==> src/rtl/apple2_mem_arbiter_if.sv <==
// Bus bundle between the memory arbiter, the CPU/video front ends and the RAM wrapper.
// slave = arbiter side, master = environment side.
interface apple2_mem_arbiter_if;
    logic        vid_req;
    logic [15:0] vid_addr;
    logic [7:0]  Dl;
    logic        vid_valid;
    logic        cpu_req;
    logic        cpu_we;
    logic [15:0] cpu_addr;
    logic [7:0]  cpu_wdata;
    logic [7:0]  cpu_rdata;
    logic        cpu_ack;
    logic        phi0;
    logic        ram_en;
    logic        ram_we;
    logic [15:0] ram_addr;
    logic [7:0]  ram_wdata;
    logic [7:0]  ram_rdata;
    logic        text_mode;
    logic        mix_mode;
    logic        page2;
    logic        hires_mode;

    modport slave (
        input  vid_req, vid_addr, cpu_req, cpu_we, cpu_addr, cpu_wdata, ram_rdata,
        output Dl, vid_valid, cpu_rdata, cpu_ack, phi0,
               ram_en, ram_we, ram_addr, ram_wdata,
               text_mode, mix_mode, page2, hires_mode
    );

    modport master (
        output vid_req, vid_addr, cpu_req, cpu_we, cpu_addr, cpu_wdata, ram_rdata,
        input  Dl, vid_valid, cpu_rdata, cpu_ack, phi0,
               ram_en, ram_we, ram_addr, ram_wdata,
               text_mode, mix_mode, page2, hires_mode
    );
endinterface

==> src/rtl/apple2_mem_arbiter.sv <==
// Apple II style time-slot RAM arbiter: video fetch in the first half of each bus cycle,
// CPU access in the second half. Define ARB_SOFTSWITCH_EN to decode $C050-$C057 as video soft switches.
module apple2_mem_arbiter #(
    parameter int HALF_CYCLES = 24
) (
    input  logic               CLOCK_50,
    input  logic               RESET_N,
    apple2_mem_arbiter_if.slave bus
);
    localparam int FULL_CYCLES = 2 * HALF_CYCLES;
    localparam int CW          = $clog2(FULL_CYCLES);
    localparam logic [CW-1:0] CNT_LAST = CW'(FULL_CYCLES - 1);
    localparam logic [CW-1:0] CNT_HALF = CW'(HALF_CYCLES);

    logic [CW-1:0] cnt;
    logic [CW-1:0] cnt_next;
    logic          vid_slot;
    logic          cpu_slot;
    logic          cpu_mem;
    logic          cpu_sw;
    logic          sw_addr;
    logic          vid_pend;
    logic          ack_rd;
    logic [7:0]    rdata_q;

    assign cnt_next = (cnt == CNT_LAST) ? '0 : cnt + CW'(1);
    assign vid_slot = (cnt == '0) && bus.vid_req;
    assign cpu_slot = (cnt == CNT_HALF) && bus.cpu_req;

`ifdef ARB_SOFTSWITCH_EN
    assign sw_addr = (bus.cpu_addr[15:3] == 13'h180A);
`else
    assign sw_addr = 1'b0;
`endif

    assign cpu_mem = cpu_slot && !sw_addr;
    assign cpu_sw  = cpu_slot && sw_addr;

    // RAM strobes are decoded straight from the slot so the access lands in the slot's first clock;
    // gating with RESET_N drops an in-flight strobe the moment reset asserts.
    always_comb begin
        bus.ram_en    = 1'b0;
        bus.ram_we    = 1'b0;
        bus.ram_addr  = 16'h0000;
        bus.ram_wdata = 8'h00;
        if (RESET_N) begin
            if (vid_slot) begin
                bus.ram_en   = 1'b1;
                bus.ram_addr = bus.vid_addr;
            end else if (cpu_mem) begin
                bus.ram_en    = 1'b1;
                bus.ram_we    = bus.cpu_we;
                bus.ram_addr  = bus.cpu_addr;
                bus.ram_wdata = bus.cpu_wdata;
            end
        end
    end

    always_ff @(posedge CLOCK_50 or negedge RESET_N) begin
        if (!RESET_N) begin
            cnt           <= '0;
            bus.phi0      <= 1'b0;
            vid_pend      <= 1'b0;
            bus.vid_valid <= 1'b0;
            bus.Dl        <= 8'h00;
            bus.cpu_ack   <= 1'b0;
            ack_rd        <= 1'b0;
            rdata_q       <= 8'h00;
        end else begin
            cnt           <= cnt_next;
            bus.phi0      <= (cnt_next >= CNT_HALF);
            vid_pend      <= vid_slot;
            bus.vid_valid <= vid_pend;
            if (vid_pend)
                bus.Dl <= bus.ram_rdata;
            bus.cpu_ack <= cpu_slot;
            ack_rd      <= cpu_mem && !bus.cpu_we;
            if (cpu_sw)
                rdata_q <= 8'h00;
            else if (ack_rd)
                rdata_q <= bus.ram_rdata;
        end
    end

    // Read data is forwarded from RAM during the ack clock so it is valid alongside cpu_ack.
    assign bus.cpu_rdata = ack_rd ? bus.ram_rdata : rdata_q;

`ifdef ARB_SOFTSWITCH_EN
    logic text_q;
    logic mix_q;
    logic page2_q;
    logic hires_q;

    always_ff @(posedge CLOCK_50 or negedge RESET_N) begin
        if (!RESET_N) begin
            text_q  <= 1'b1;
            mix_q   <= 1'b0;
            page2_q <= 1'b0;
            hires_q <= 1'b0;
        end else if (cpu_sw) begin
            case (bus.cpu_addr[2:1])
                2'b00:   text_q  <= bus.cpu_addr[0];
                2'b01:   mix_q   <= bus.cpu_addr[0];
                2'b10:   page2_q <= bus.cpu_addr[0];
                default: hires_q <= bus.cpu_addr[0];
            endcase
        end
    end

    assign bus.text_mode  = text_q;
    assign bus.mix_mode   = mix_q;
    assign bus.page2      = page2_q;
    assign bus.hires_mode = hires_q;
`else
    assign bus.text_mode  = 1'b1;
    assign bus.mix_mode   = 1'b0;
    assign bus.page2      = 1'b0;
    assign bus.hires_mode = 1'b0;
`endif

endmodule

==> src/flat_wrapper.sv <==
// flat-port wrapper written by rule: the top's interface ports become plain ports
module apple2_mem_arbiter_flat 
#(
    parameter int HALF_CYCLES = 24
)
  (CLOCK_50, RESET_N, bus_vid_req, bus_vid_addr, bus_cpu_req, bus_cpu_we, bus_cpu_addr, bus_cpu_wdata, bus_ram_rdata, bus_Dl, bus_vid_valid, bus_cpu_rdata, bus_cpu_ack, bus_phi0, bus_ram_en, bus_ram_we, bus_ram_addr, bus_ram_wdata, bus_text_mode, bus_mix_mode, bus_page2, bus_hires_mode);
  apple2_mem_arbiter_if bus_i ();
  input  logic CLOCK_50;
  input  logic RESET_N;
  input wire logic [$bits(bus_i.vid_req)-1:0] bus_vid_req;
  input wire logic [$bits(bus_i.vid_addr)-1:0] bus_vid_addr;
  input wire logic [$bits(bus_i.cpu_req)-1:0] bus_cpu_req;
  input wire logic [$bits(bus_i.cpu_we)-1:0] bus_cpu_we;
  input wire logic [$bits(bus_i.cpu_addr)-1:0] bus_cpu_addr;
  input wire logic [$bits(bus_i.cpu_wdata)-1:0] bus_cpu_wdata;
  input wire logic [$bits(bus_i.ram_rdata)-1:0] bus_ram_rdata;
  output wire logic [$bits(bus_i.Dl)-1:0] bus_Dl;
  output wire logic [$bits(bus_i.vid_valid)-1:0] bus_vid_valid;
  output wire logic [$bits(bus_i.cpu_rdata)-1:0] bus_cpu_rdata;
  output wire logic [$bits(bus_i.cpu_ack)-1:0] bus_cpu_ack;
  output wire logic [$bits(bus_i.phi0)-1:0] bus_phi0;
  output wire logic [$bits(bus_i.ram_en)-1:0] bus_ram_en;
  output wire logic [$bits(bus_i.ram_we)-1:0] bus_ram_we;
  output wire logic [$bits(bus_i.ram_addr)-1:0] bus_ram_addr;
  output wire logic [$bits(bus_i.ram_wdata)-1:0] bus_ram_wdata;
  output wire logic [$bits(bus_i.text_mode)-1:0] bus_text_mode;
  output wire logic [$bits(bus_i.mix_mode)-1:0] bus_mix_mode;
  output wire logic [$bits(bus_i.page2)-1:0] bus_page2;
  output wire logic [$bits(bus_i.hires_mode)-1:0] bus_hires_mode;
  assign bus_i.vid_req = bus_vid_req;
  assign bus_i.vid_addr = bus_vid_addr;
  assign bus_i.cpu_req = bus_cpu_req;
  assign bus_i.cpu_we = bus_cpu_we;
  assign bus_i.cpu_addr = bus_cpu_addr;
  assign bus_i.cpu_wdata = bus_cpu_wdata;
  assign bus_i.ram_rdata = bus_ram_rdata;
  assign bus_Dl = bus_i.Dl;
  assign bus_vid_valid = bus_i.vid_valid;
  assign bus_cpu_rdata = bus_i.cpu_rdata;
  assign bus_cpu_ack = bus_i.cpu_ack;
  assign bus_phi0 = bus_i.phi0;
  assign bus_ram_en = bus_i.ram_en;
  assign bus_ram_we = bus_i.ram_we;
  assign bus_ram_addr = bus_i.ram_addr;
  assign bus_ram_wdata = bus_i.ram_wdata;
  assign bus_text_mode = bus_i.text_mode;
  assign bus_mix_mode = bus_i.mix_mode;
  assign bus_page2 = bus_i.page2;
  assign bus_hires_mode = bus_i.hires_mode;
  apple2_mem_arbiter #(.HALF_CYCLES(HALF_CYCLES)) u_core (.CLOCK_50(CLOCK_50), .RESET_N(RESET_N), .bus(bus_i));
endmodule
==> config.mk <==
export PLATFORM = ihp-sg13g2
export DESIGN_NAME = apple2_mem_arbiter_flat
export DESIGN_NICKNAME = d
export VERILOG_FILES = /design/src/rtl/apple2_mem_arbiter_if.sv /design/src/rtl/apple2_mem_arbiter.sv /design/src/flat_wrapper.sv
export SDC_FILE = /design/constraint.sdc
export NUM_CORES = 1
export LEC_CHECK = 0
export BUFFER_PORTS_ARGS = -buffer_cell sg13g2_buf_2
export CAP_MARGIN = 15
export CORE_MARGIN = 25
export CORE_UTILIZATION = 44
export CTS_CLUSTER_DIAMETER = 200
export CTS_CLUSTER_SIZE = 7
export DETAILED_ROUTE_END_ITERATION = 6
export HOLD_SLACK_MARGIN = 0.12
export PLACE_DENSITY_LB_ADDON = 0.08
export SETUP_SLACK_MARGIN = 0.15
export SYNTH_ARGS = -nofsm -noshare
export SYNTH_HDL_FRONTEND = slang
export SYNTH_SLANG_ARGS = --single-unit
==> constraint.sdc <==
create_clock -name CLOCK_50 -period 1 [get_ports CLOCK_50]
set_input_delay 0.05 -clock CLOCK_50 [delete_from_list [all_inputs] [get_ports CLOCK_50]]
set_output_delay 0.05 -clock CLOCK_50 [all_outputs]
set_load 0.02 [all_outputs]
## Word-level counts from Yosys, hierarchy flattened

Index checks and enable logic that the tools add are counted.

- Eq/ne operators: 2
- Magnitude comparators: 1
- Reductions and logical operators: 5
- Multiplexer cells: 14
- $add $sub $neg: 1

Operators by type and width:

| kind | count |
|---|---|
| 2-to-1 mux 16 bit | 3 |
| 2-to-1 mux 8 bit | 4 |
| adder 6 x 1 -> 6 bit (second input constant) | 1 |
| == test 6 x 5 -> 1 bit (second input constant) | 1 |
| == test 6 bit (second input constant) | 1 |
| greater-or-equal comparator 6 x 5 -> 1 bit (second input constant) | 1 |
| logical NOT 6 bit | 1 |
| 2-to-1 mux 1 bit | 6 |
| 2-to-1 mux 6 bit | 1 |
| logical AND 1 bit | 3 |
| logical NOT 1 bit | 1 |

- Input port bits: 53
- Output and inout bits: 49
- Bits in registers: 27
- Word-level logic and storage cells: 31

## Logic depth before layout (Yosys ltp)

Gate-level depths: netlist of run 1.

- Depth after elaboration: 5
- Depth in mapped cells: 5
- Gate-level depth less buffers: 3

## Least setup slack after synthesis of run 1

Ideal clock, no wire load.

- Path kind: reg-to-output
- From: reg u_core.cnt[3]
- To: out bus_ram_wdata[0]
- Buffers on the path: 2
- Data required time: 950 ps
- Path slack: 155 ps
- Arrival time: 795 ps
- Cell stages (with the launch flop): 6
- Path through: dfrbpq_1 and2_1 buf_8 and4_1 buf_8 and2_1

- Longest elaborated chain between the ends: 5
- Elaborated cells between the ends (all ways): 7
- Those cells by class: eq/ne: 1; mux: 3; reduce/logical: 3

RTL lines:

| item | line | RTL |
|---|---|---|
| from (decl) | apple2_mem_arbiter.sv:15 | `logic [CW-1:0] cnt;` |
| from (signal assigned) | apple2_mem_arbiter.sv:70 | `cnt <= cnt_next;` |
| == test 6 x 5 -> 1 bit | apple2_mem_arbiter.sv:28 | `assign cpu_slot = (cnt == CNT_HALF) && bus.cpu_req;` |
| logical AND 1 bit | apple2_mem_arbiter.sv:28 |  |
| 2-to-1 mux 8 bit | apple2_mem_arbiter.sv:50 | `end else if (cpu_mem) begin` |
| 2-to-1 mux 8 bit (*) | apple2_mem_arbiter.sv:47 | `if (vid_slot) begin` |
| 2-to-1 mux 8 bit (*) | apple2_mem_arbiter.sv:46 | `if (RESET_N) begin` |
| to (decl) | flat_wrapper.sv:25 | `output wire logic [$bits(bus_i.ram_wdata)-1:0] bus_ram_wdata;` |

Mark *: on every way between the ends. The rest lies on a longest branch, timed or not.

## Final worst setup path of run 1

- From: reg u_core.cnt[4]
- To: out bus_ram_addr[13]

- Longest elaborated chain between the ends: 5
- Elaborated cells between the ends (all ways): 7
- Those cells by class: eq/ne: 1; mux: 3; reduce/logical: 3

RTL lines:

| item | line | RTL |
|---|---|---|
| == test 6 x 5 -> 1 bit | apple2_mem_arbiter.sv:28 |  |
| logical AND 1 bit | apple2_mem_arbiter.sv:28 |  |
| 2-to-1 mux 16 bit | apple2_mem_arbiter.sv:50 |  |
| 2-to-1 mux 16 bit (*) | apple2_mem_arbiter.sv:47 |  |
| 2-to-1 mux 16 bit (*) | apple2_mem_arbiter.sv:46 |  |
| to (decl) | flat_wrapper.sv:24 | `output wire logic [$bits(bus_i.ram_addr)-1:0] bus_ram_addr;` |

Marked as above.

==> impl.org, run 1 <==
** Detailed routing
- The routed layout has between 1500 and 2000 vias.
- Aggregate routed wire length :: ~9000 µm
- DR vias/cell :: 5.60
- For this block, the initial DRC count from the detailed router was 58.
- Post-detailed-route count of antenna-violating nets :: 0
- In the routed design, unresolved DRC markers number 0.
- Dividing the detail-routed wire length by the instance count gives 31.4 µm.
- The first detailed-routing pass took 4 iterations.

** Timing
- Fmax achieved :: 922 MHz
- The routed design could run at a clock period as short as 1.09 ns.
- The total count of max-transition violations in the final report came to 0.
- The max-fanout violation count is 0.
- Unrepaired setup endpoints after global routing :: yes
- The number of endpoints with negative hold slack in the final report came to 0.
- Worst Skew :: approximately 0.0029 ns
- Once routing completed, OpenROAD measured the worst setup slack at -0.0850 ns.
- Sum of negative setup slack :: -1.58 ns
- Share of the clock period used by the worst path :: 1.09
- The worst pin sits at a relative slew slack of 0.913.
- Count of endpoints failing setup in the final report :: 26
- At the pin with the least slew margin, the transition time is ~0.22 ns.

** GRT
- Vias in the first global route :: roughly 1500
- First-pass GRT wire length :: approximately 12000 µm
- The global routing stage identified its most utilized layer as Metal2.
- In the global route stage, Metal2 resource usage came out at 0.198.
- For this run, global-route usage on Metal4 was measured as 0.00175.
- Aggregate global-route resource usage :: 0.0696
- Global route overflow :: 0
- Entering global routing, the biggest net connects 9 pins.
- Global routing usage on Metal3 :: 0.0920
- Number of antenna violations at the first check in global routing :: 0

** Pwr
- Of the total power, registers draw 0.694.
- Part of the total power dissipated in combinational logic :: 0.113
- The internal portion of the total power is ~1800 µW.
- Worst vdd rail ir drop :: 4.33 mV
- Leakage power :: ~0.12 µW
- Net Sw Frac :: 0.159
- For this design the total switching power over the nets is ~340 µW.
- Total power density per cell area :: between 400 and 500 nW/µm²
- Portion of total power attributed to the clock network :: 0.194
- Post-layout total power :: roughly 2200 µW

** Setup path
- Kind of start point of the critical path :: flip-flop
- The worst setup path is captured at an output port.
- Data on the critical path is required at its endpoint by between 0.9 and 1 ns.
- At the worst endpoint, the arrival time is ~1.0 ns.
- Kind of critical path :: flip-flop to output port
- Along the worst path, the maximum fanout reaches 8.

** Place
- Once detailed placement completed, the half-perimeter wirelength came to around 6600 µm.
- Prior to clock tree synthesis, the placed netlist has a worst setup slack of 0.0104 ns.
- Input and output buffers added on the ports amount to slightly below 100.
- Placement Cell Area :: around 3500 µm²
- Routability-driven placement finished with a final weighted congestion of around 0.6.

** Layout
- Fraction of final layout cells with drive strength greater than 1 :: 0.510
- After filler insertion, the fill cell instance count of the layout stands at 200.
- With fillers left out, the area of the finished cells amounts to around 4400 µm².
- Synthesis-to-layout area growth :: 71.2%
- Leaving out fill and tap cells, the most frequent cells in the layout are 88 x sg13g2_buf_2, 34 x sg13g2_nand3_1, 29 x sg13g2_buf_8.
- Nets :: between 300 and 400
- Measured on the finished design, the core utilization comes to 0.814.
- Antenna cell count :: 0
- Leaving out fill and tap cells, the most frequent cell in the layout is sg13g2_buf_2.

** Job
- Max-cap violations :: 0

** Synth
- In this run the cell area of the synthesized design comes to ~2600 µm².
- Synthesis produced a netlist whose cell count is 142.
- After synthesis, the netlist uses 25 different library cells.
- Of the synthesized area, sequential elements account for 0.511.
- Total of warnings raised by yosys :: 1
- Counting flops and latches in the post-synthesis netlist gives 27.
- Mean cell area of the mapped netlist :: approximately 18 µm²

** Floorplanning
- The region available for standard cell placement spans roughly 5400 µm².
- The die is around 130 µm tall.
- In this run the count of I/O pins placed on the die edge is 102.
- Die W :: about 130 µm
- For this configuration, the core starts out at a cell density of 0.475.
- The die covers between 15000 and 20000 µm².
- The floorplan has 19 rows.
- The design received a total of 0 well taps at floorplan.

** Outcome
- The flow ran to the end, but the final reports show violations.
- Failing checks :: negative setup slack

** CTS
- The clock passes through at most 2 buffers.
- Deepest level of the CTS H-tree :: 2
- After clock tree synthesis, the clock-pin slew on the worst setup and hold paths is 0.05 ns.
- The root buffer cell chosen for the clock tree is sg13g2_buf_4.
- Insertion delay to the later sink of the worst-skew pair :: roughly 0.2 ns
- CTS tree :: done
- TritonCTS created 5 clock buffers.
- The tree built by TritonCTS fans out to 27 sinks.

** Hold path
- Worst hold path class :: input pin to flip-flop
-- metal layers --
layer / up-vias / wire, µm
Metal5: - / 0
Metal3: 31 / 3140
Metal1: 800 / -
Metal4: 0 / 184
Metal2: 772 / 5670
-- path summary, 6_finish.rpt --
kind,from,end,slack [ns],cells past startpoint
setup / recovery,u_core.cnt[4],bus_ram_addr[13],-0.09,6
hold / removal,bus_vid_req,u_core.vid_pend,0.20,5
setup reg to reg,u_core.cnt[4],u_core.ack_rd,0.17,6
hold reg to reg,u_core.bus.Dl[0],u_core.bus.Dl[0],0.32,1
max in group asynchronous,RESET_N,u_core.bus.phi0,0.45,2
min in group asynchronous,RESET_N,u_core.ack_rd,0.27,2
-- power by group through the flow --
stage / logic, µW / clock network [µW] / registers, µW
after floorplan: 60.0 / 0 / 1520
after global placement: 177 / 0 / 1510
after detailed placement: 182 / 0 / 1510
after CTS: 208 / 419 / 1490
after global routing: 260 / 461 / 1490
final: 243 / 418 / 1490
-- logic make-up after synthesis --
kind of cell / Yosys count / share of synthesized area
xor+xnor: 3 / 0.0168
buf+inv: 17 / 0.0701
compound gates: 18 / 0.0652
simple gates: 57 / 0.205
other cells: 2 / 0.00561
flops: 27 / 0.511
mux: 18 / 0.126
-- through the flow --
stage	instances	hold WS, ns
floorplan	144	0.106
global placement	250	0.180
finish	286	0.202
CTS	273	0.154
detailed placement	250	0.178
global route	286	0.199
-- flip-flops by register name, indices dropped and copies added (netlist names) --
register,flops
u_core.cnt,6
u_core.rdata_q,8
u_core.bus.Dl,8
u_core.ack_rd,1
u_core.bus.phi0,1
u_core.bus.vid_valid,1
u_core.bus.cpu_ack,1
u_core.vid_pend,1
-- cell usage after synthesis --
cell type        number  share of area
sg13g2_and4_1         1         0.0056
sg13g2_a221oi_1       1         0.0056
sg13g2_xnor2_1        2          0.011
sg13g2_nand2_2        1         0.0042
sg13g2_nand3_1       34           0.12
sg13g2_a21oi_1       17          0.060
sg13g2_buf_1          6          0.017
sg13g2_buf_8          3          0.027
sg13g2_inv_1          3         0.0063
sg13g2_nor3_2         1         0.0063
sg13g2_xor2_1         1         0.0056
sg13g2_nand4_1        1         0.0042
sg13g2_dfrbpq_1      27           0.51
sg13g2_mux2_1        18           0.13
sg13g2_nor2_1         2         0.0056
sg13g2_tiehi          1         0.0028
sg13g2_nor2b_2        1         0.0049
sg13g2_nor2b_1        1         0.0035
sg13g2_nand2_1        3         0.0084
sg13g2_nor4_1         1         0.0042
sg13g2_nor2_2         1         0.0042
sg13g2_buf_4          1         0.0056
sg13g2_tielo          1         0.0028
sg13g2_and2_1        10          0.035
sg13g2_buf_2          4          0.014
-- layout make-up --
cell class | count | area (µm²) | area share
clock inverters | 1 | 5.44 | 0.00123
tie cells | 4 | 29.0 | 0.00655
clock buffers | 5 | 72.6 | 0.0164
repair buffers | 150 | 1860 | 0.419
flip-flops and latches | 27 | 1330 | 0.300
multi-input cells | 96 | 1120 | 0.253
inverters | 3 | 16.3 | 0.00368
-- repair_timing --
| action | 4_1_cts | 5_1_grt |
|---|---|---|
| pin swaps | 14 | 36 |
| cloned | 0 | 0 |
| hold endpoints to repair | 21 | 0 |
| setup buffers | 7 | 13 |
| resized for setup | 31 | 41 |
| hold buffers | 10 | 0 |
| setup endpoints to repair | 35 | 38 |
-- critical path, stage by stage, from the launching register on --
cell and delay, ns:
sg13g2_dfrbpq_2 0.20, sg13g2_buf_8 0.08, sg13g2_nor2_2 0.11, sg13g2_buf_8 0.12
sg13g2_nand3_1 0.13, sg13g2_a21oi_2 0.09, sg13g2_buf_2 0.11
Note: power is estimated with default switching activity, not from simulation.
==> run 2, diff against run 1 <==
--- a/config.mk
+++ b/config.mk
@@ -7,7 +7,8 @@
 export LEC_CHECK = 0
 export BUFFER_PORTS_ARGS = -buffer_cell sg13g2_buf_2
 export CAP_MARGIN = 15
-export CORE_MARGIN = 25
+export CORE_ASPECT_RATIO = 1.5
+export CORE_MARGIN = 20
 export CORE_UTILIZATION = 44
 export CTS_CLUSTER_DIAMETER = 200
 export CTS_CLUSTER_SIZE = 7
==> impl.org, run 2 (synthesis gave the netlist of run 1 again) <==
** Outcome
- Run status :: complete, but fails checks
- The checks that failed: negative setup slack.

** Timing
- The total count of max-transition violations in the final report came to 0 (unchanged).
- Final setup slack of the worst path :: -0.0885 ns (-0.00346 ns)
- Unrepaired setup endpoints after global routing :: yes
- The total of endpoints with negative setup slack in the final report was 27 (+3.8%).
- Share of the clock period used by the worst path :: 1.09 (+0.00346)
- Number of max-fanout violations in the final report :: 0 (unchanged)
- The post-route setup TNS was -1.28 ns (+0.298 ns).
- Relative slew margins :: 0.912 (about the same)
- Slew @ Worst Pin :: 0.220 ns (+0.00172 ns)
- The final clock skew came to 0.00106 ns (-0.00180 ns).
- The final critical delay including setup and external delays is 1.09 ns (+0.00346 ns).
- The highest attainable clock frequency is 919 MHz (-0.32%).
- Final Hold Fails :: 0 (unchanged)

** Detailed routing
- The number of remaining DRC errors is 0 (unchanged).
- The detail-routed net length per standard cell is 27.1 µm (-14%).
- Aggregate routed wire length :: 7980 µm (-11%)
- The routed via count came to 1589 (-0.87%).
- The violation count after the first detailed-routing iteration came to 73 (+26%).
- DR vias/cell :: 5.40 (-3.6%)
- The detailed-router iteration count before antenna repair is 4 (unchanged).
- Post-detailed-route count of antenna-violating nets :: 0 (unchanged)

** GRT
- The initial antenna violation count came to 0 (unchanged).
- First-pass GRT wire length :: 11200 µm (-5.9%)
- Maximum number of pins on one net before global-route repair :: 9 (unchanged)
- The via count of the first global-routing pass came to 1541 (-0.52%).
- The total track usage came to 0.0763 (+0.00667).
- Global route overflow :: 0 (unchanged)

** Floorplanning
- The die width came to 103 µm (-19%).
- Die Y :: 134 µm (+5.7%)
- IO Pins :: 102 (unchanged)
- DIE AREA :: 13700 µm² (-14%)
- The standard-cell row count was 24 (+5).
- The number of well taps came to 0 (unchanged).
- The starting utilization of the core area came to 0.457 (-0.0180).
- Placeable core region :: 5660 µm² (+3.9%)

** Pwr
- The peak ir drop on the vdd network is 4.15 mV (-4.1%).
- Portion of total power attributed to the clock network :: 0.190 (-0.004)
- Leakage power :: 0.126 µW (+9.2%)
- The combinational share of power came to 0.103 (-0.010).
- Post-layout total power :: 2110 µW (-1.9%)
- The power density relative to cell area is 476 nW/µm² (-2.0%).
- The switching power is 318 µW (-7.1%).
- The sequential cell fraction of total power came to 0.707 (+0.013).
- Cell internal pwr :: 1800 µW (-0.92%)
- The net switching fraction of the power was 0.150 (-0.00849).

** Layout
- The library cell used most frequently in the layout, excluding fill and tap cells, is sg13g2_buf_2.
- In the layout the commonest cells are 92 x sg13g2_buf_2, 34 x sg13g2_nand3_1, 31 x sg13g2_buf_1.
- Synthesis-to-layout area growth :: 71.4%
- Filler cell count in the final layout :: 229 (+14%)
- The count of nets after finishing was 348 (+2.4%).
- The proportion of layout cells with a drive suffix above 1 came to 0.510 (about the same).
- Largest registers :: u_core.bus.Dl x8, u_core.rdata_q x8, u_core.cnt x6
- Antenna cell count :: 0 (unchanged)
- Utilization of the core after routing :: 0.784 (-0.0298)

** Setup path
- Worst-path fanout max :: 8 (unchanged)
- Critical path endpoint category :: output port
- Data arrival time of the critical path :: 1.04 ns (about the same)
- STA classifies the critical path startpoint as a flip-flop.
- The worst path required time is 0.95 ns (about the same).
- The critical path in this run is classified as flip-flop to output port.

** Place
- The count of input and output buffers came to 97 (unchanged).
- Global placement routability congestion :: 0.600 (-0.30%)
- The HPWL after detailed placement was 6070 µm (-8.3%).
- The worst setup timing slack at the placement stage was -0.00978 ns (-0.0202 ns).

** CTS
- Root buffer cell :: sg13g2_buf_4
- The number of clock sinks seen by CTS is 27 (unchanged).
- Insertion delay to the later sink of the worst-skew pair :: 0.19 ns (about the same)
- The largest buffer count on any clock path is 2 (unchanged).
- TritonCTS built the clock tree.
- Deepest level of the CTS H-tree :: 2 (unchanged)
- Inserted Clock Buffers :: 5 (unchanged)
- The clock slew seen by the registers of the worst setup and hold paths came to 0.05 ns (about the same).

** Hold path
- The worst hold path belongs to the class input pin to async pin.

** Job
- Max-cap violations :: 0 (unchanged)
[run 2: worst paths after layout]
kind	from	end	slack (ns)	cells after the start
setup reg to reg	u_core.cnt[4]	u_core.cnt[4]	-0.02	10
hold reg to reg	u_core.bus.Dl[2]	u_core.bus.Dl[2]	0.32	1
max in group asynchronous	RESET_N	u_core.bus.cpu_ack	0.46	3
hold / removal	RESET_N	u_core.bus.Dl[6]	0.25	2
min in group CLOCK_50	bus_vid_req	u_core.vid_pend	0.27	5
setup / recovery	u_core.cnt[2]	bus_ram_addr[1]	-0.09	6
[run 2: per-layer routing]
metal / track usage / wire length (µm) / up-vias
Metal5: 0 / 0 / -
Metal1: - / - / 818
Metal4: 0 / 202 / 0
Metal2: 0.224 / 4770 / 729
Metal3: 0.0996 / 3000 / 42
[run 2: critical path: stages (launching register included)]
cell             delay, ns
sg13g2_dfrbpq_2       0.19
sg13g2_nor3_2         0.11
sg13g2_buf_2          0.11
sg13g2_nand2_2        0.10
sg13g2_buf_8          0.12
sg13g2_a21oi_1        0.09
sg13g2_buf_2          0.13
[run 2: power groups by stage]
stage	combinational [µW]	sequential, µW	clock [µW]
6_report	217	1490	402
5_1_grt	232	1500	444
4_1_cts	207	1490	409
3_5_place_dp	179	1510	0
3_3_place_gp	176	1510	0
2_1_floorplan	60.0	1520	0
[run 2: what timing repair did]
action,in CTS,in global routing
gates resized for setup,46,22
endpoints found under the hold margin,19,0
endpoints found under the setup margin,39,39
setup buffers,19,9
hold buffers,10,0
pin swaps,18,7
[run 2: cell type report]
type | count | area [µm²] | share of cell area
repair buffers | 158 | 1820 | 0.409
flip-flops and latches | 27 | 1330 | 0.300
clock buffers | 5 | 72.6 | 0.0164
multi-input cells | 96 | 1170 | 0.263
tie cells | 4 | 29.0 | 0.00654
inverters | 3 | 16.3 | 0.00368
clock inverters | 1 | 5.44 | 0.00123
[run 2: metrics by stage]
stage	cell area, µm²	hold slack [ns]	cells
after floorplan	2600	0.106	144
after global placement	3500	0.176	250
after detailed placement	3500	0.177	250
after CTS	4230	0.249	285
after global routing	4440	0.272	294
final	4440	0.249	294
==> run 3, diff against run 2 <==
--- a/config.mk
+++ b/config.mk
@@ -9,11 +9,12 @@
 export CAP_MARGIN = 15
 export CORE_ASPECT_RATIO = 1.5
 export CORE_MARGIN = 20
-export CORE_UTILIZATION = 44
+export CORE_UTILIZATION = 23
 export CTS_CLUSTER_DIAMETER = 200
 export CTS_CLUSTER_SIZE = 7
 export DETAILED_ROUTE_END_ITERATION = 6
 export HOLD_SLACK_MARGIN = 0.12
+export MAX_ROUTING_LAYER = Metal4
 export PLACE_DENSITY_LB_ADDON = 0.08
 export SETUP_SLACK_MARGIN = 0.15
 export SYNTH_ARGS = -nofsm -noshare
==> impl.org, run 3 (synthesis gave the netlist of run 1 again) <==
** Timing
- The highest attainable clock frequency came to 928 MHz (+1.0%).
- Setup repair after global routing could not meet its margin everywhere.
- Final Hold Fails :: 0 (unchanged)
- Count of endpoints failing setup in the final report :: 27 (unchanged)
- The final critical delay including setup and external delays is 1.08 ns (-0.0112 ns).
- Post-route worst hold slack :: 0.170 ns (-0.0789 ns)
- Worst Skew :: 0.00382 ns (+0.00277 ns)
- Share of the clock period used by the worst path :: 1.08 (-0.0112)
- Final slew viol count :: 0 (unchanged)
- The max-fanout violation count was 0 (unchanged).
- The actual transition at the worst max-transition pin came to 0.250 ns (+0.0304 ns).
- The relative slew slack is 0.900 (-0.0121).
- The final worst-path setup slack was -0.0773 ns (+0.0112 ns).

** GRT
- Vias in the first global route :: 1525 (-1.0%)
- The sum of overflow across all layers after global routing came to 0 (unchanged).
- First-pass GRT wire length :: 11200 µm (+0.25%)
- Aggregate global-route resource usage :: 0.0671 (-0.00915)
- The initial antenna violation count is 0 (unchanged).
- The maximum number of pins on one net before global-route repair was 9 (unchanged).

** Setup path
- Kind of start point of the critical path :: flip-flop
- Worst-path fanout max :: 8 (unchanged)
- The reg2reg setup slack was -0.07 ns (-0.05 ns).
- The worst path required time came to 0.95 ns (about the same).
- The critical path is of the flip-flop to output port type.
- The critical path data arrival time was 1.03 ns (about the same).
- STA classifies the critical path endpoint as an output port.
- Path depth of the worst reg2reg path :: 10 (unchanged)

** Floorplanning
- The area of the core came to 10800 µm² (+90%).
- Initial core utilization :: 0.240 (-0.217)
- IO Pins :: 102 (unchanged)
- The die width came to 127 µm (+23%).
- Site Rows :: 33 (+38%)
- The number of well taps was 0 (unchanged).
- The floorplan die height was 170 µm (+27%).
- DIE AREA :: 21500 µm² (+57%)

** Detailed routing
- The vias per cell was 5.26 (-2.7%).
- Routed wire length per instance :: 28.0 µm (+3.2%)
- The routed length on Metal3 was 3390 µm (+13%).
- WL Metal4 :: 56 µm (-72%)
- The number of remaining DRC errors was 0 (unchanged).
- Initial detailed-routing violation count :: 46 (-37%)
- The remaining antenna violation count after routing was 0 (unchanged).
- The Metal2 routed wirelength after detailed routing was 4540 µm (-5.0%).
- The routed via count is 1499 (-5.7%).
- The detailed-router iteration count before antenna repair came to 4 (unchanged).
- Aggregate routed wire length :: 7980 µm (about the same)

** CTS
- Deepest level of the CTS H-tree :: 2 (unchanged)
- Root buffer cell :: sg13g2_buf_4
- # clock sinks :: 27 (unchanged)
- The source-to-sink clock delay at the later pin of the worst-skew pair was 0.19 ns (about the same).
- Inserted Clock Buffers :: 5 (unchanged)
- The clock slew seen by the registers of the worst setup and hold paths was 0.05 ns (about the same).
- CTS tree :: done
- The largest buffer count on any clock path was 2 (unchanged).

** Job
- Max-cap violations :: 0 (unchanged)

** Layout
- Filler cell count in the final layout :: 674 (+190%)
- In the layout the commonest cells are 89 x sg13g2_buf_2, 34 x sg13g2_nand3_1, 25 x sg13g2_buf_8, 25 x sg13g2_buf_1, 21 x sg13g2_dfrbpq_1.
- Non-filler cells, final :: 285 (-3.1%)
- The number of antenna repair diodes was 0 (unchanged).
- Design area :: 4370 µm² (-1.4%)
- Largest registers :: u_core.bus.Dl x8, u_core.rdata_q x8, u_core.cnt x6
- Fraction of final layout cells with drive strength greater than 1 :: 0.530 (+0.0196)
- The area occupied by multi-input gates was 1180 µm² (+0.93%).
- The library cell used most frequently in the layout, excluding fill and tap cells, is sg13g2_buf_2.
- Nets :: 339 (-2.6%)
- Synthesis-to-layout area growth :: 69.0%
- The sequential cell area in the final layout was 1330 µm² (+0.14%).

** Pwr
- The cell leakage power was 0.438 µW (+250%).
- The peak ir drop on the vdd network came to 7.90 mV (+90%).
- Total power density per cell area :: 489 nW/µm² (+2.6%)

** Place
- HPWL reported at the end of detailed placement :: 6290 µm (+3.6%)
- Global placement routability congestion :: 0.738 (+23%)
- Quantity of I/O buffers inserted on ports :: 97 (unchanged)
- The number of cells in the design after placement was 250 (unchanged).
- The area after detailed placement was 3520 µm² (+0.62%).

** Hold path
- Worst hold path cell count :: 4
- The worst hold path belongs to the class input pin to flip-flop.

** Outcome
- The run finished, with violations left.
- The checks that failed: negative setup slack.
-- run 3: changes by cell type in the layout (fill, tap and decap cells not counted), sizes merged --
| cell | change |
|---|---|
| dlygate4sd3 | -1 |
| buf | -8 |
-- run 3: final cells by class --
cell class,instances,share of cell area
Clock buffer,5,0.0166
Clock inverter,1,0.00124
Inverter,3,0.00373
Sequential cell,27,0.305
Tie cell,4,0.00664
Timing Repair Buffer,149,0.398
Multi-Input combinational cell,96,0.269
-- run 3: worst paths after layout --
kind	from	to
max in group asynchronous	RESET_N	u_core.rdata_q[3]
max	u_core.cnt[4]	bus_ram_addr[15]
min	bus_vid_req	u_core.vid_pend
min reg2reg	u_core.bus.Dl[3]	u_core.bus.Dl[3]
min in group asynchronous	RESET_N	u_core.bus.Dl[4]
max reg2reg	u_core.cnt[1]	u_core.ack_rd
-- run 3: repair_timing --
item	in CTS	in global routing
setup buffers	16	4
hold endpoints to repair	15	0
endpoints found under the setup margin	39	38
hold buffers	9	0
gates cloned	0	0
pin swaps	13	6
resized for setup	29	32
-- run 3: per-stage QoR --
step	utilization	total power [µW]	worst slack, ns	TNS [ns]
after global placement	0.327	1700	0.0339	0
after detailed placement	0.327	1700	0.0102	0
after global routing	0.406	2210	-0.145	-3.59
final	0.406	2140	-0.0773	-1.52
after CTS	0.378	2130	-0.0948	-2.08
after floorplan	-	1580	0.155	0
-- run 3: critical path, cell delays in order, from the launching register on --
cell             delay (ns)
sg13g2_dfrbpq_2        0.19
sg13g2_buf_2           0.08
sg13g2_nor2_2          0.11
sg13g2_buf_8           0.11
sg13g2_nand3_1         0.13
sg13g2_a21oi_2         0.10
sg13g2_buf_2           0.11
-- run 3: where the power goes --
part,total (µW),internal (µW),switching [µW]
combinational,232,137,95.7
sequential,1500,1490,10.4
clock,410,188,221
-- run 3: per-layer routing --
| layer | vias to the layer above | track usage | part of all wire |
|---|---|---|---|
| Metal3 | 22 | 0.0726 | 0.42 |
| Metal2 | 676 | 0.127 | 0.57 |
| Metal5 | - | - | 0 |
| Metal4 | 0 | 0 | 0.0070 |
| Metal1 | 801 | - | - |
